<file path="src/rtl/ns_inverse_ctrl_pkg.sv">
// ns_inverse_ctrl_pkg
// Shared definitions for the Newton-Schulz inverse controller and the
// matrix multiplier it drives: FSM state encoding, Q4.12 fixed-point
// constants and the helper that locates a matrix entry in a flat bus.
package ns_inverse_ctrl_pkg;

   typedef enum logic [2:0] {
      IDLE,
      MUL1,
      WAIT1,
      SUB,
      MUL2,
      WAIT2,
      UPDATE,
      FIN
   } state_t;

   localparam logic signed [15:0] ONE  = 16'sd4096;
   localparam logic signed [15:0] TWO  = 16'sd8192;
   localparam int                 FRAC = 12;

   // Bit offset of entry (i,j), 1-based row/column, in a 144-bit
   // row-major flat matrix of 16-bit entries.
   function automatic int idx(input int i, input int j);
      return 16 * (3 * (i - 1) + (j - 1));
   endfunction

endpackage

</file>
<file path="src/rtl/ns_inverse_ctrl_if.sv">
// ns_inverse_ctrl_if
// Bundles the request/result signals of the controller together with the
// multiplier handshake it drives.
//   start, iters, a_flat, x0_flat : run request (user -> controller)
//   busy, done, x_flat            : status and result (controller -> user)
//   m_q_flat, m_p_flat, m_valid   : multiply request (controller -> multiplier)
//   m_done, m_r_flat              : multiply result (multiplier -> controller)
// The slave modport is the controller's view; master is everything around it.
interface ns_inverse_ctrl_if #(
   parameter int ITER_W = 4
);
   logic              start;
   logic [ITER_W-1:0] iters;
   logic [143:0]      a_flat;
   logic [143:0]      x0_flat;
   logic              busy;
   logic              done;
   logic [143:0]      x_flat;
   logic [143:0]      m_q_flat;
   logic [143:0]      m_p_flat;
   logic              m_valid;
   logic              m_done;
   logic [143:0]      m_r_flat;

   modport slave (
      input  start, iters, a_flat, x0_flat, m_done, m_r_flat,
      output busy, done, x_flat, m_q_flat, m_p_flat, m_valid
   );

   modport master (
      output start, iters, a_flat, x0_flat, m_done, m_r_flat,
      input  busy, done, x_flat, m_q_flat, m_p_flat, m_valid
   );
endinterface

</file>
<file path="src/rtl/ns_inverse_ctrl_sub.sv">
// ns_inverse_ctrl_sub
// Purely combinational T = 2I - P on a 3x3 Q4.12 matrix.
//   p_flat : product P, row-major 16-bit signed entries
//   t_flat : 2I - P, each entry saturated to the 16-bit signed range
module ns_inverse_ctrl_sub
   import ns_inverse_ctrl_pkg::*;
(
   input  logic [143:0] p_flat,
   output logic [143:0] t_flat
);

   logic signed [15:0] pij;
   logic        [16:0] diff;

   // Each entry is worked in 17 bits so that 8192 - (-32768) cannot wrap;
   // a disagreement between the top two bits means the 16-bit result
   // overflowed and is clamped toward the sign of the true value.
   always_comb begin
      t_flat = '0;
      pij    = '0;
      diff   = '0;
      for (int i = 1; i <= 3; i++) begin
         for (int j = 1; j <= 3; j++) begin
            pij  = p_flat[idx(i, j) +: 16];
            diff = ((i == j) ? {TWO[15], TWO} : 17'd0) - {pij[15], pij};
            if (diff[16] != diff[15])
               t_flat[idx(i, j) +: 16] = diff[16] ? 16'h8000 : 16'h7fff;
            else
               t_flat[idx(i, j) +: 16] = diff[15:0];
         end
      end
   end

endmodule

</file>
<file path="src/rtl/ns_inverse_ctrl.sv">
// ns_inverse_ctrl
// Sequences an external 3x3 Q4.12 matrix multiplier to run N Newton-Schulz
// iterations X <- X * (2I - A*X) starting from X0. Contains no multipliers.
//   clk : clock, rising edge
//   rst : asynchronous active-low reset
//   bus : ns_inverse_ctrl_if.slave (request, status, result, multiplier port)
module ns_inverse_ctrl
   import ns_inverse_ctrl_pkg::*;
#(
   parameter int ITER_W = 4
) (
   input  logic             clk,
   input  logic             rst,
   ns_inverse_ctrl_if.slave bus
);

   state_t            state;
   state_t            nxt;
   logic [143:0]      a_reg;
   logic [143:0]      x_reg;
   logic [143:0]      p_reg;
   logic [143:0]      t_reg;
   logic [143:0]      t_comb;
   logic [ITER_W-1:0] cnt;

   logic              busy;
   logic              done;
   logic              m_valid;
   logic [143:0]      m_q;
   logic [143:0]      m_p;

   ns_inverse_ctrl_sub u_sub (
      .p_flat (p_reg),
      .t_flat (t_comb)
   );

   // State register plus the datapath registers. Each register only loads
   // in the state that owns it, so multiplier results arriving in any other
   // state are simply dropped. X0 is loaded into X at acceptance, which
   // makes the N=0 case fall straight through to FIN with x = X0.
   always_ff @(posedge clk or negedge rst) begin
      if (!rst) begin
         state <= IDLE;
         a_reg <= '0;
         x_reg <= '0;
         p_reg <= '0;
         t_reg <= '0;
         cnt   <= '0;
      end else begin
         state <= nxt;
         case (state)
            IDLE: begin
               if (bus.start) begin
                  a_reg <= bus.a_flat;
                  x_reg <= bus.x0_flat;
                  cnt   <= bus.iters;
               end
            end
            WAIT1: begin
               if (bus.m_done)
                  p_reg <= bus.m_r_flat;
            end
            SUB: begin
               t_reg <= t_comb;
            end
            WAIT2: begin
               if (bus.m_done)
                  x_reg <= bus.m_r_flat;
            end
            UPDATE: begin
               cnt <= cnt - ITER_W'(1);
            end
            default: begin
            end
         endcase
      end
   end

   // Next-state and output decode. Operands stay on the bus for the whole
   // request/wait pair so the multiplier may sample them at any point.
   // UPDATE looks at cnt before its decrement lands, hence the compare to 1.
   always_comb begin
      nxt     = state;
      busy    = 1'b0;
      done    = 1'b0;
      m_valid = 1'b0;
      m_q     = '0;
      m_p     = '0;
      case (state)
         IDLE: begin
            if (bus.start)
               nxt = (bus.iters != '0) ? MUL1 : FIN;
         end
         MUL1: begin
            busy    = 1'b1;
            m_valid = 1'b1;
            m_q     = a_reg;
            m_p     = x_reg;
            nxt     = WAIT1;
         end
         WAIT1: begin
            busy = 1'b1;
            m_q  = a_reg;
            m_p  = x_reg;
            if (bus.m_done)
               nxt = SUB;
         end
         SUB: begin
            busy = 1'b1;
            nxt  = MUL2;
         end
         MUL2: begin
            busy    = 1'b1;
            m_valid = 1'b1;
            m_q     = x_reg;
            m_p     = t_reg;
            nxt     = WAIT2;
         end
         WAIT2: begin
            busy = 1'b1;
            m_q  = x_reg;
            m_p  = t_reg;
            if (bus.m_done)
               nxt = UPDATE;
         end
         UPDATE: begin
            busy = 1'b1;
            nxt  = (cnt != ITER_W'(1)) ? MUL1 : FIN;
         end
         FIN: begin
            done = 1'b1;
            nxt  = IDLE;
         end
         default: begin
            nxt = IDLE;
         end
      endcase
   end

   assign bus.busy     = busy;
   assign bus.done     = done;
   assign bus.m_valid  = m_valid;
   assign bus.m_q_flat = m_q;
   assign bus.m_p_flat = m_p;
   assign bus.x_flat   = x_reg;

endmodule

</file>
<file path="src/flat_wrapper.sv">
// flat-port wrapper written by rule: the top's interface ports become plain ports
module ns_inverse_ctrl_flat import ns_inverse_ctrl_pkg::*;
#(
   parameter int ITER_W = 4
)
  (clk, rst, bus_start, bus_iters, bus_a_flat, bus_x0_flat, bus_m_done, bus_m_r_flat, bus_busy, bus_done, bus_x_flat, bus_m_q_flat, bus_m_p_flat, bus_m_valid);
  ns_inverse_ctrl_if #(.ITER_W(ITER_W)) bus_i ();
  input  logic clk;
  input  logic rst;
  input wire logic [$bits(bus_i.start)-1:0] bus_start;
  input wire logic [$bits(bus_i.iters)-1:0] bus_iters;
  input wire logic [$bits(bus_i.a_flat)-1:0] bus_a_flat;
  input wire logic [$bits(bus_i.x0_flat)-1:0] bus_x0_flat;
  input wire logic [$bits(bus_i.m_done)-1:0] bus_m_done;
  input wire logic [$bits(bus_i.m_r_flat)-1:0] bus_m_r_flat;
  output wire logic [$bits(bus_i.busy)-1:0] bus_busy;
  output wire logic [$bits(bus_i.done)-1:0] bus_done;
  output wire logic [$bits(bus_i.x_flat)-1:0] bus_x_flat;
  output wire logic [$bits(bus_i.m_q_flat)-1:0] bus_m_q_flat;
  output wire logic [$bits(bus_i.m_p_flat)-1:0] bus_m_p_flat;
  output wire logic [$bits(bus_i.m_valid)-1:0] bus_m_valid;
  assign bus_i.start = bus_start;
  assign bus_i.iters = bus_iters;
  assign bus_i.a_flat = bus_a_flat;
  assign bus_i.x0_flat = bus_x0_flat;
  assign bus_i.m_done = bus_m_done;
  assign bus_i.m_r_flat = bus_m_r_flat;
  assign bus_busy = bus_i.busy;
  assign bus_done = bus_i.done;
  assign bus_x_flat = bus_i.x_flat;
  assign bus_m_q_flat = bus_i.m_q_flat;
  assign bus_m_p_flat = bus_i.m_p_flat;
  assign bus_m_valid = bus_i.m_valid;
  ns_inverse_ctrl #(.ITER_W(ITER_W)) u_core (.clk(clk), .rst(rst), .bus(bus_i));
endmodule
</file>
<file path="config.mk">
export PLATFORM = asap7
export DESIGN_NAME = ns_inverse_ctrl_flat
export DESIGN_NICKNAME = d
export VERILOG_FILES = /design/src/rtl/ns_inverse_ctrl_pkg.sv /design/src/rtl/ns_inverse_ctrl_if.sv /design/src/rtl/ns_inverse_ctrl_sub.sv /design/src/rtl/ns_inverse_ctrl.sv /design/src/flat_wrapper.sv
export SDC_FILE = /design/constraint.sdc
export NUM_CORES = 1
export LEC_CHECK = 0
export BUFFER_PORTS_ARGS = -buffer_cell BUFx2_ASAP7_75t_R
export CORE_MARGIN = 2
export CORE_UTILIZATION = 44
export CORNER = TC
export CTS_BUF_LIST = BUFx16f_ASAP7_75t_R
export CTS_CLUSTER_DIAMETER = 15
export DETAILED_ROUTE_END_ITERATION = 10
export PLACE_DENSITY = 0.74
export SYNTH_ARGS = -nofsm -noshare
export SYNTH_HDL_FRONTEND = slang
export SYNTH_SLANG_ARGS = --single-unit
</file>
<file path="constraint.sdc">
# times in ps, capacitances in fF
create_clock -name clk -period 380 [get_ports clk]
set_input_delay 19 -clock clk [delete_from_list [all_inputs] [get_ports clk]]
set_output_delay 19 -clock clk [all_outputs]
set_load 3 [all_outputs]
</file>
==> results.json, run 1 <==
{
  "wirelength_m2_mm": 4.63,
  "rows": 118,
  "first_pass_iters": 4,
  "clock_path_buffers": 3,
  "ff2ff_path_depth": 9,
  "io_buffer_count": 874,
  "crit_slowest_cell": "DFFASRHQNx1",
  "p_int_mw": 7.45,
  "r2r_end": "u_core.bus.x_flat[62]",
  "yosys_warnings": 1,
  "synth_top_flop_cell": "DFFASRHQNx1",
  "synthTopCellsByCount": "DFFASRHQNx1, INVx1, NOR2x1",
  "routabilityCongestion": 0.607,
  "worstPathMaxFanout": 35,
  "cts_made_buffers": 34,
  "yosys.cell_types.count": 37,
  "p_clk_share_pct": 10.2,
  "power_density_nw_per_um2": 20700,
  "ir_drop_v": 0.0115,
  "crit_start": "u_core.state[1]",
  "hp-class": "input pin to asynchronous set/reset pin",
  "skew_ps": 12.0,
  "crit_chain": "XOR2x2, NAND2x2, BUFx12f, BUFx16f, OAI22x1, BUFx3",
  "place_ws_ps": 22.0,
  "final.setup.tns_ps": 0,
  "m4_usage_pct": 4.97,
  "final_nets": 6009,
  "fmax_ghz": 2.64,
  "place_hpwl_mm": 10.9,
  "synth_cells": 2995,
  "p_leak_nw": 475,
  "die_x_microns": 36.3,
  "grt_max_degree": 109,
  "slew_headroom_pct": 20.5,
  "synthesis.area_sq_um": 458,
  "worst_pin_slew_ps": 254,
  "via_per_inst": 7.23,
  "final_max_slew_viol_count": 0,
  "synth_largest_area_cell": "DFFASRHQNx1",
  "use_m3_pct": 25.9,
  "vias": 42600,
  "tritoncts": "done",
  "die_y_microns": 36.3,
  "antennaDiodeCount": 0,
  "cts_root_buffer": "BUFx16f",
  "critPathLaunchType": "flop",
  "clock-sinks": 583,
  "required_ps": 361,
  "cap_violations": 0,
  "yosysMostFrequentCell": "DFFASRHQNx1",
  "p_sw_mw": 6.14,
  "avgSynthCellArea_sq_um": 0.153,
  "grt_pass1_vias": 37000,
  "gr-max-usage-layer": "M2",
  "num_io_pins": 875,
  "crit_arrival_ps": 360,
  "synth_top_area_share_pct": 48.2,
  "status": "complete, but fails checks",
  "hold_ws_ps": -2.76,
  "worst-setup-path-type": "flop to output port",
  "setup_viol": 0,
  "endpoint_kind": "output port",
  "path_clk_slew_ps": 18,
  "m3RoutedLength_mm": 7.44,
  "ys_seq_area_share_pct": 48.2,
  "synth-seq-cells": 583,
  "async_reset_ff_share_pct": 100,
  "h-tree-depth": 2,
  "layout_min_cycle_time_ps": 379,
  "power_switching_share_pct": 45.2,
  "slowest_delay_ps": 74,
  "wl_mm": 15.3,
  "crit_buf_inv": 3,
  "drc": 0,
  "routedWlPerCell_microns": 2.60,
  "finalHoldViolCount": 3,
  "start_util_pct": 44.7,
  "die_area_sq_um": 1320,
  "grt_pass1_wl_mm": 21.8,
  "violations": "hold timing",
  "wl_m4_mm": 2.29,
  "setup_ws_ps": 1.31,
  "path_delay_family": "buffers and inverters",
  "p_seq_share_pct": 32.7,
  "r2r_start": "u_core.state[0]",
  "area_growth_pct": 43.0,
  "clock_latency_ps": 83,
  "coreArea_sq_um": 1030,
  "r2r_setup_slack_ps": 10,
  "grt_usage_pct": 13.0,
  "synth_area_leaders": "DFFASRHQNx1, OAI22x1, NOR2x1",
  "gr-usage-m2_pct": 28.3,
  "grt_overflow_total": 0,
  "grt_setup_unrepaired": "yes",
  "drtIter0Drc": 1306,
  "ant_nets": 0,
  "min_period_over_period_pct": 99.7,
  "layout-drive-gt1-share_pct": 46.2,
  "comb_power_share_pct": 57.1
}
## kinds of logic (layout without fill, tap and decap cells)
family / count (synthesis) / count (layout) / share of synthesized area (%)
xor+xnor: 81 / 81 / 2.83
compound gates: 1092 / 1092 / 28.4
buf+inv: 552 / 2569 / 7.14
other cells: 1 / 583 / 0.00954
simple gates: 686 / 686 / 13.5
flops: 583 / 583 / 48.2
## layout make-up
type	instances	area, sq um
Sequential cell	583	221
Clock buffer	37	11.9
Clock inverter	24	2.14
Multi-Input combinational cell	1859	205
Tap cell	296	8.63
Fill cell	4524	370
Tie cell	583	25.5
Inverter	313	13.7
Timing Repair Buffer	2195	168
## cells in the final DEF, fill, tap and decap left out, types with 6 or more instances in the layout
cell type    Yosys  layout
AOI211x1         6       6
BUFx6f          11      43
TIEHIx1          1     583
NAND2x1        163     161
XNOR2x2         75      75
BUFx2          186    2037
AO21x1         302     302
BUFx12f          0       7
XOR2x2           6       6
AND3x1          90      90
OA21x2          14      14
INVx4            0       8
DFFASRHQNx1    583     583
OR3x1           13      13
NOR2x1         306     306
BUFx10           0       6
AOI22x1         81      81
OAI21x1         13      13
BUFx3           36      94
OA211x2        161     161
OR2x2           23      23
AND2x2          37      37
BUFx16f          0      39
INVx2            1       6
INVx3            0       7
AND5x1          15      15
OAI22x1        292     292
INVx1          312     312
AND4x1          29      29
AOI21x1        212     212
## worst register-to-register path: stages (launching register included)
cell and delay, ps:
DFFASRHQNx1 68, BUFx3 26, BUFx3 18, AND2x2 21, AO22x1 32, AND2x4 34
BUFx6f 45, BUFx6f 46, OA211x2 43, AOI21x1 14
## timing repair
action | in CTS | in global routing
setup endpoints to repair | 288 | 175
resized for setup | 25 | 36
hold buffers | 942 | 245
pin swaps | 1 | 34
setup buffers | 6 | 5
endpoints found under the hold margin | 491 | 124
## through the flow
step	utilization (%)	hold slack [ps]	power (mW)	area [sq um]	cells
2_1_floorplan	-	-2.16	9.28	484	3577
3_3_place_gp	53.8	36.2	11.2	552	4632
3_5_place_dp	53.8	36.5	11.3	552	4632
4_1_cts	62.0	-34.0	13.4	636	5641
5_1_grt	63.9	1.89	14.0	655	5890
6_report	63.9	-2.76	13.6	655	5890
## worst max path at each step
stage / to / slack [ps] / depth (start not counted)
floorplan: u_core.t_reg[125] / 86 / 5
global placement: u_core.bus.x_flat[13] / 28 / 8
detailed placement: u_core.bus.x_flat[69] / 22 / 8
CTS: bus_m_p_flat[12] / 2 / 7
global route: bus_m_p_flat[96] / -5 / 6
finish: bus_m_p_flat[96] / 1 / 6
## power groups by stage
stage | Sequential, mW | Combinational [mW] | Clock [mW]
2_1_floorplan | 4.18 | 5.10 | 0
3_3_place_gp | 4.45 | 6.79 | 0
3_5_place_dp | 4.46 | 6.84 | 0
4_1_cts | 4.41 | 7.59 | 1.39
5_1_grt | 4.49 | 8.07 | 1.44
6_report | 4.44 | 7.77 | 1.39
## routing by layer
layer / vias up / part of all wire (%)
M7: - / 0
M6: 2 / 0.0065
M5: 4 / 6.2
M4: 742 / 15
M3: 4095 / 49
M2: 22800 / 30
M1: 14900 / -
Power figures use the tool's default switching activity.
==> inputs of run 2 (changes only) <==
SETUP_SLACK_MARGIN = 50.0   (was unset)
==> run 2 against run 1 <==
Largest power group unchanged. Core utilization is 1.1 points higher. Count of clock-buffer cells in the layout unchanged. Critical path depth is 1 higher. The run still ends with hold timing unresolved. Via count rose by 1.7%. Sequential share of layout area is 0.56 points lower. Non-clock buffer count grew 41. Die area did not move. Critical endpoint is now bus_m_q_flat[32]. Clock power hardly changed. Register-to-register slack improved by 11 ps. Combinational power up 5.8%. Total power rose by 3.4%. Sequential power hardly changed.
==> results.json, run 2 (synthesis gave the netlist of run 1 again) <==
{
  "grt_setup_unrepaired": "yes",
  "fillers": 4420,
  "p_int_mw": 7.77,
  "multi_input_area_sq_um": 205,
  "drtIter0Drc": 1374,
  "most-common-layout-cells": "BUFx2, DFFASRHQNx1, TIEHIx1",
  "num_io_pins": 875,
  "grt_usage_pct": 13.1,
  "clock-sinks": 583,
  "critPathLaunchType": "flop",
  "setup_viol": 0,
  "path_delay_family": "buffers and inverters",
  "clock_latency_ps": 83,
  "final_max_slew_viol_count": 0,
  "worst_pin_slew_ps": 256,
  "p_seq_share_pct": 31.6,
  "status": "complete, but fails checks",
  "p_clk_share_pct": 9.9,
  "grt_overflow_total": 0,
  "power_density_nw_per_um2": 21100,
  "area_growth_pct": 45.4,
  "die_area_sq_um": 1320,
  "slew_headroom_pct": 20.1,
  "place_hpwl_mm": 10.9,
  "finalPower_mw": 14.1,
  "finalHoldViolCount": 2,
  "antennaDiodeCount": 0,
  "crit_chain": "BUFx3, INVx4, NAND2x2, BUFx10, BUFx12f, OAI22x1, BUFx2",
  "seq_area_sq_um": 221,
  "via_per_inst": 7.30,
  "hold_ws_ps": -3.07,
  "routedWlPerCell_microns": 2.71,
  "layout-drive-gt1-share_pct": 46.7,
  "ant_nets": 0,
  "final_common_cell": "BUFx2",
  "crit_arrival_ps": 352,
  "comb_power_share_pct": 58.5,
  "path_clk_slew_ps": 18,
  "p_sw_mw": 6.28,
  "worst-setup-path-type": "flop to output port",
  "required_ps": 361,
  "h-tree-depth": 2,
  "tritoncts": "done",
  "hp-class": "input pin to asynchronous set/reset pin",
  "grt_pass1_wl_mm": 22.0,
  "first_pass_iters": 5,
  "wirelength_m2_mm": 4.73,
  "wl_mm": 16.1,
  "die_y_microns": 36.3,
  "layout_min_cycle_time_ps": 371,
  "rows": 118,
  "die_x_microns": 36.3,
  "endpoint_kind": "output port",
  "crit_slowest_cell": "DFFASRHQNx1",
  "routabilityCongestion": 0.607,
  "ir_drop_v": 0.0115,
  "fmax_ghz": 2.70,
  "coreArea_sq_um": 1030,
  "skew_ps": 10.6,
  "cap_violations": 0,
  "min_period_over_period_pct": 97.5,
  "cts_root_buffer": "BUFx16f",
  "p_leak_nw": 499,
  "final_nets": 6052,
  "power_switching_share_pct": 44.7,
  "cts_made_buffers": 34,
  "slowest_delay_ps": 63,
  "grt_pass1_vias": 37200,
  "violations": "hold timing",
  "clock_path_buffers": 3,
  "crit_buf_inv": 5,
  "post-route-util_pct": 65.0,
  "start_util_pct": 44.7,
  "grt_max_degree": 109,
  "vias": 43300,
  "m3RoutedLength_mm": 7.81,
  "drc": 0,
  "io_buffer_count": 874,
  "wl_m4_mm": 2.52,
  "worstPathMaxFanout": 26
}
-- run 2: changes by cell type in the layout (fill, tap and decap cells not counted), sizes merged --
cell	before	now
AND2	39	41
BUF	2232	2273
-- run 2: stage by stage --
stage,hold slack (ps),setup WS (ps),setup TNS (ps),instances,cell area [sq um]
2_1_floorplan,-2.16,86.0,0,3577,484
3_3_place_gp,36.2,27.5,0,4632,552
3_5_place_dp,36.5,22.0,0,4632,552
4_1_cts,-33.9,12.4,0,5652,641
5_1_grt,1.52,-0.177,-0.177,5933,667
6_report,-3.07,9.35,0,5933,667
-- run 2: what timing repair did --
action                                  in CTS  in global routing
hold endpoints to repair                   491                124
setup buffers                                7                 18
hold buffers                               943                244
gates cloned                                 9                 19
pin swaps                                    3                 11
gates resized for setup                    126                 97
endpoints found under the setup margin     459                588
-- run 2: cell type report --
cell class | instances | share of cell area (%)
clock buffers | 37 | 1.78
clock inverters | 24 | 0.322
inverters | 313 | 2.06
multi-input cells | 1861 | 30.8
flip-flops and latches | 583 | 33.2
well taps | 296 | 1.29
tie cells | 583 | 3.83
repair buffers | 2236 | 26.8
-- run 2: final timing paths --
path,startpoint,to,slack (ps),cells past startpoint
worst max-delay path,u_core.state[2],bus_m_q_flat[32],9,7
worst min-delay path,rst,u_core.t_reg[91],-3,4
worst max register to register,u_core.state[0],u_core.bus.x_flat[18],20,9
worst min register to register,u_core.t_reg[85],u_core.t_reg[85],60,1
max in group asynchronous,rst,u_core.a_reg[69],263,4
min in group clk,bus_a_flat[111],u_core.a_reg[111],4,5
-- run 2: worst min-delay path, stage by stage --
cell,delay (ps)
BUFx2,13
BUFx2,16
BUFx8,26
BUFx24,33
-- run 2: layer usage --
layer	share of wire (%)	GRT usage, %	up-vias
M7	0.044	0	-
M6	0.037	0	8
M2	29	28.4	23200
M3	49	26.3	4328
M1	-	-	15000
M4	16	5.10	743
M5	6.1	4.94	12
-- run 2: power by group through the flow --
| stage | logic [mW] | registers (mW) | clock network (mW) |
|---|---|---|---|
| 2_1_floorplan | 5.10 | 4.18 | 0 |
| 3_3_place_gp | 6.79 | 4.45 | 0 |
| 3_5_place_dp | 6.84 | 4.46 | 0 |
| 4_1_cts | 7.87 | 4.41 | 1.39 |
| 5_1_grt | 8.52 | 4.49 | 1.44 |
| 6_report | 8.22 | 4.44 | 1.39 |
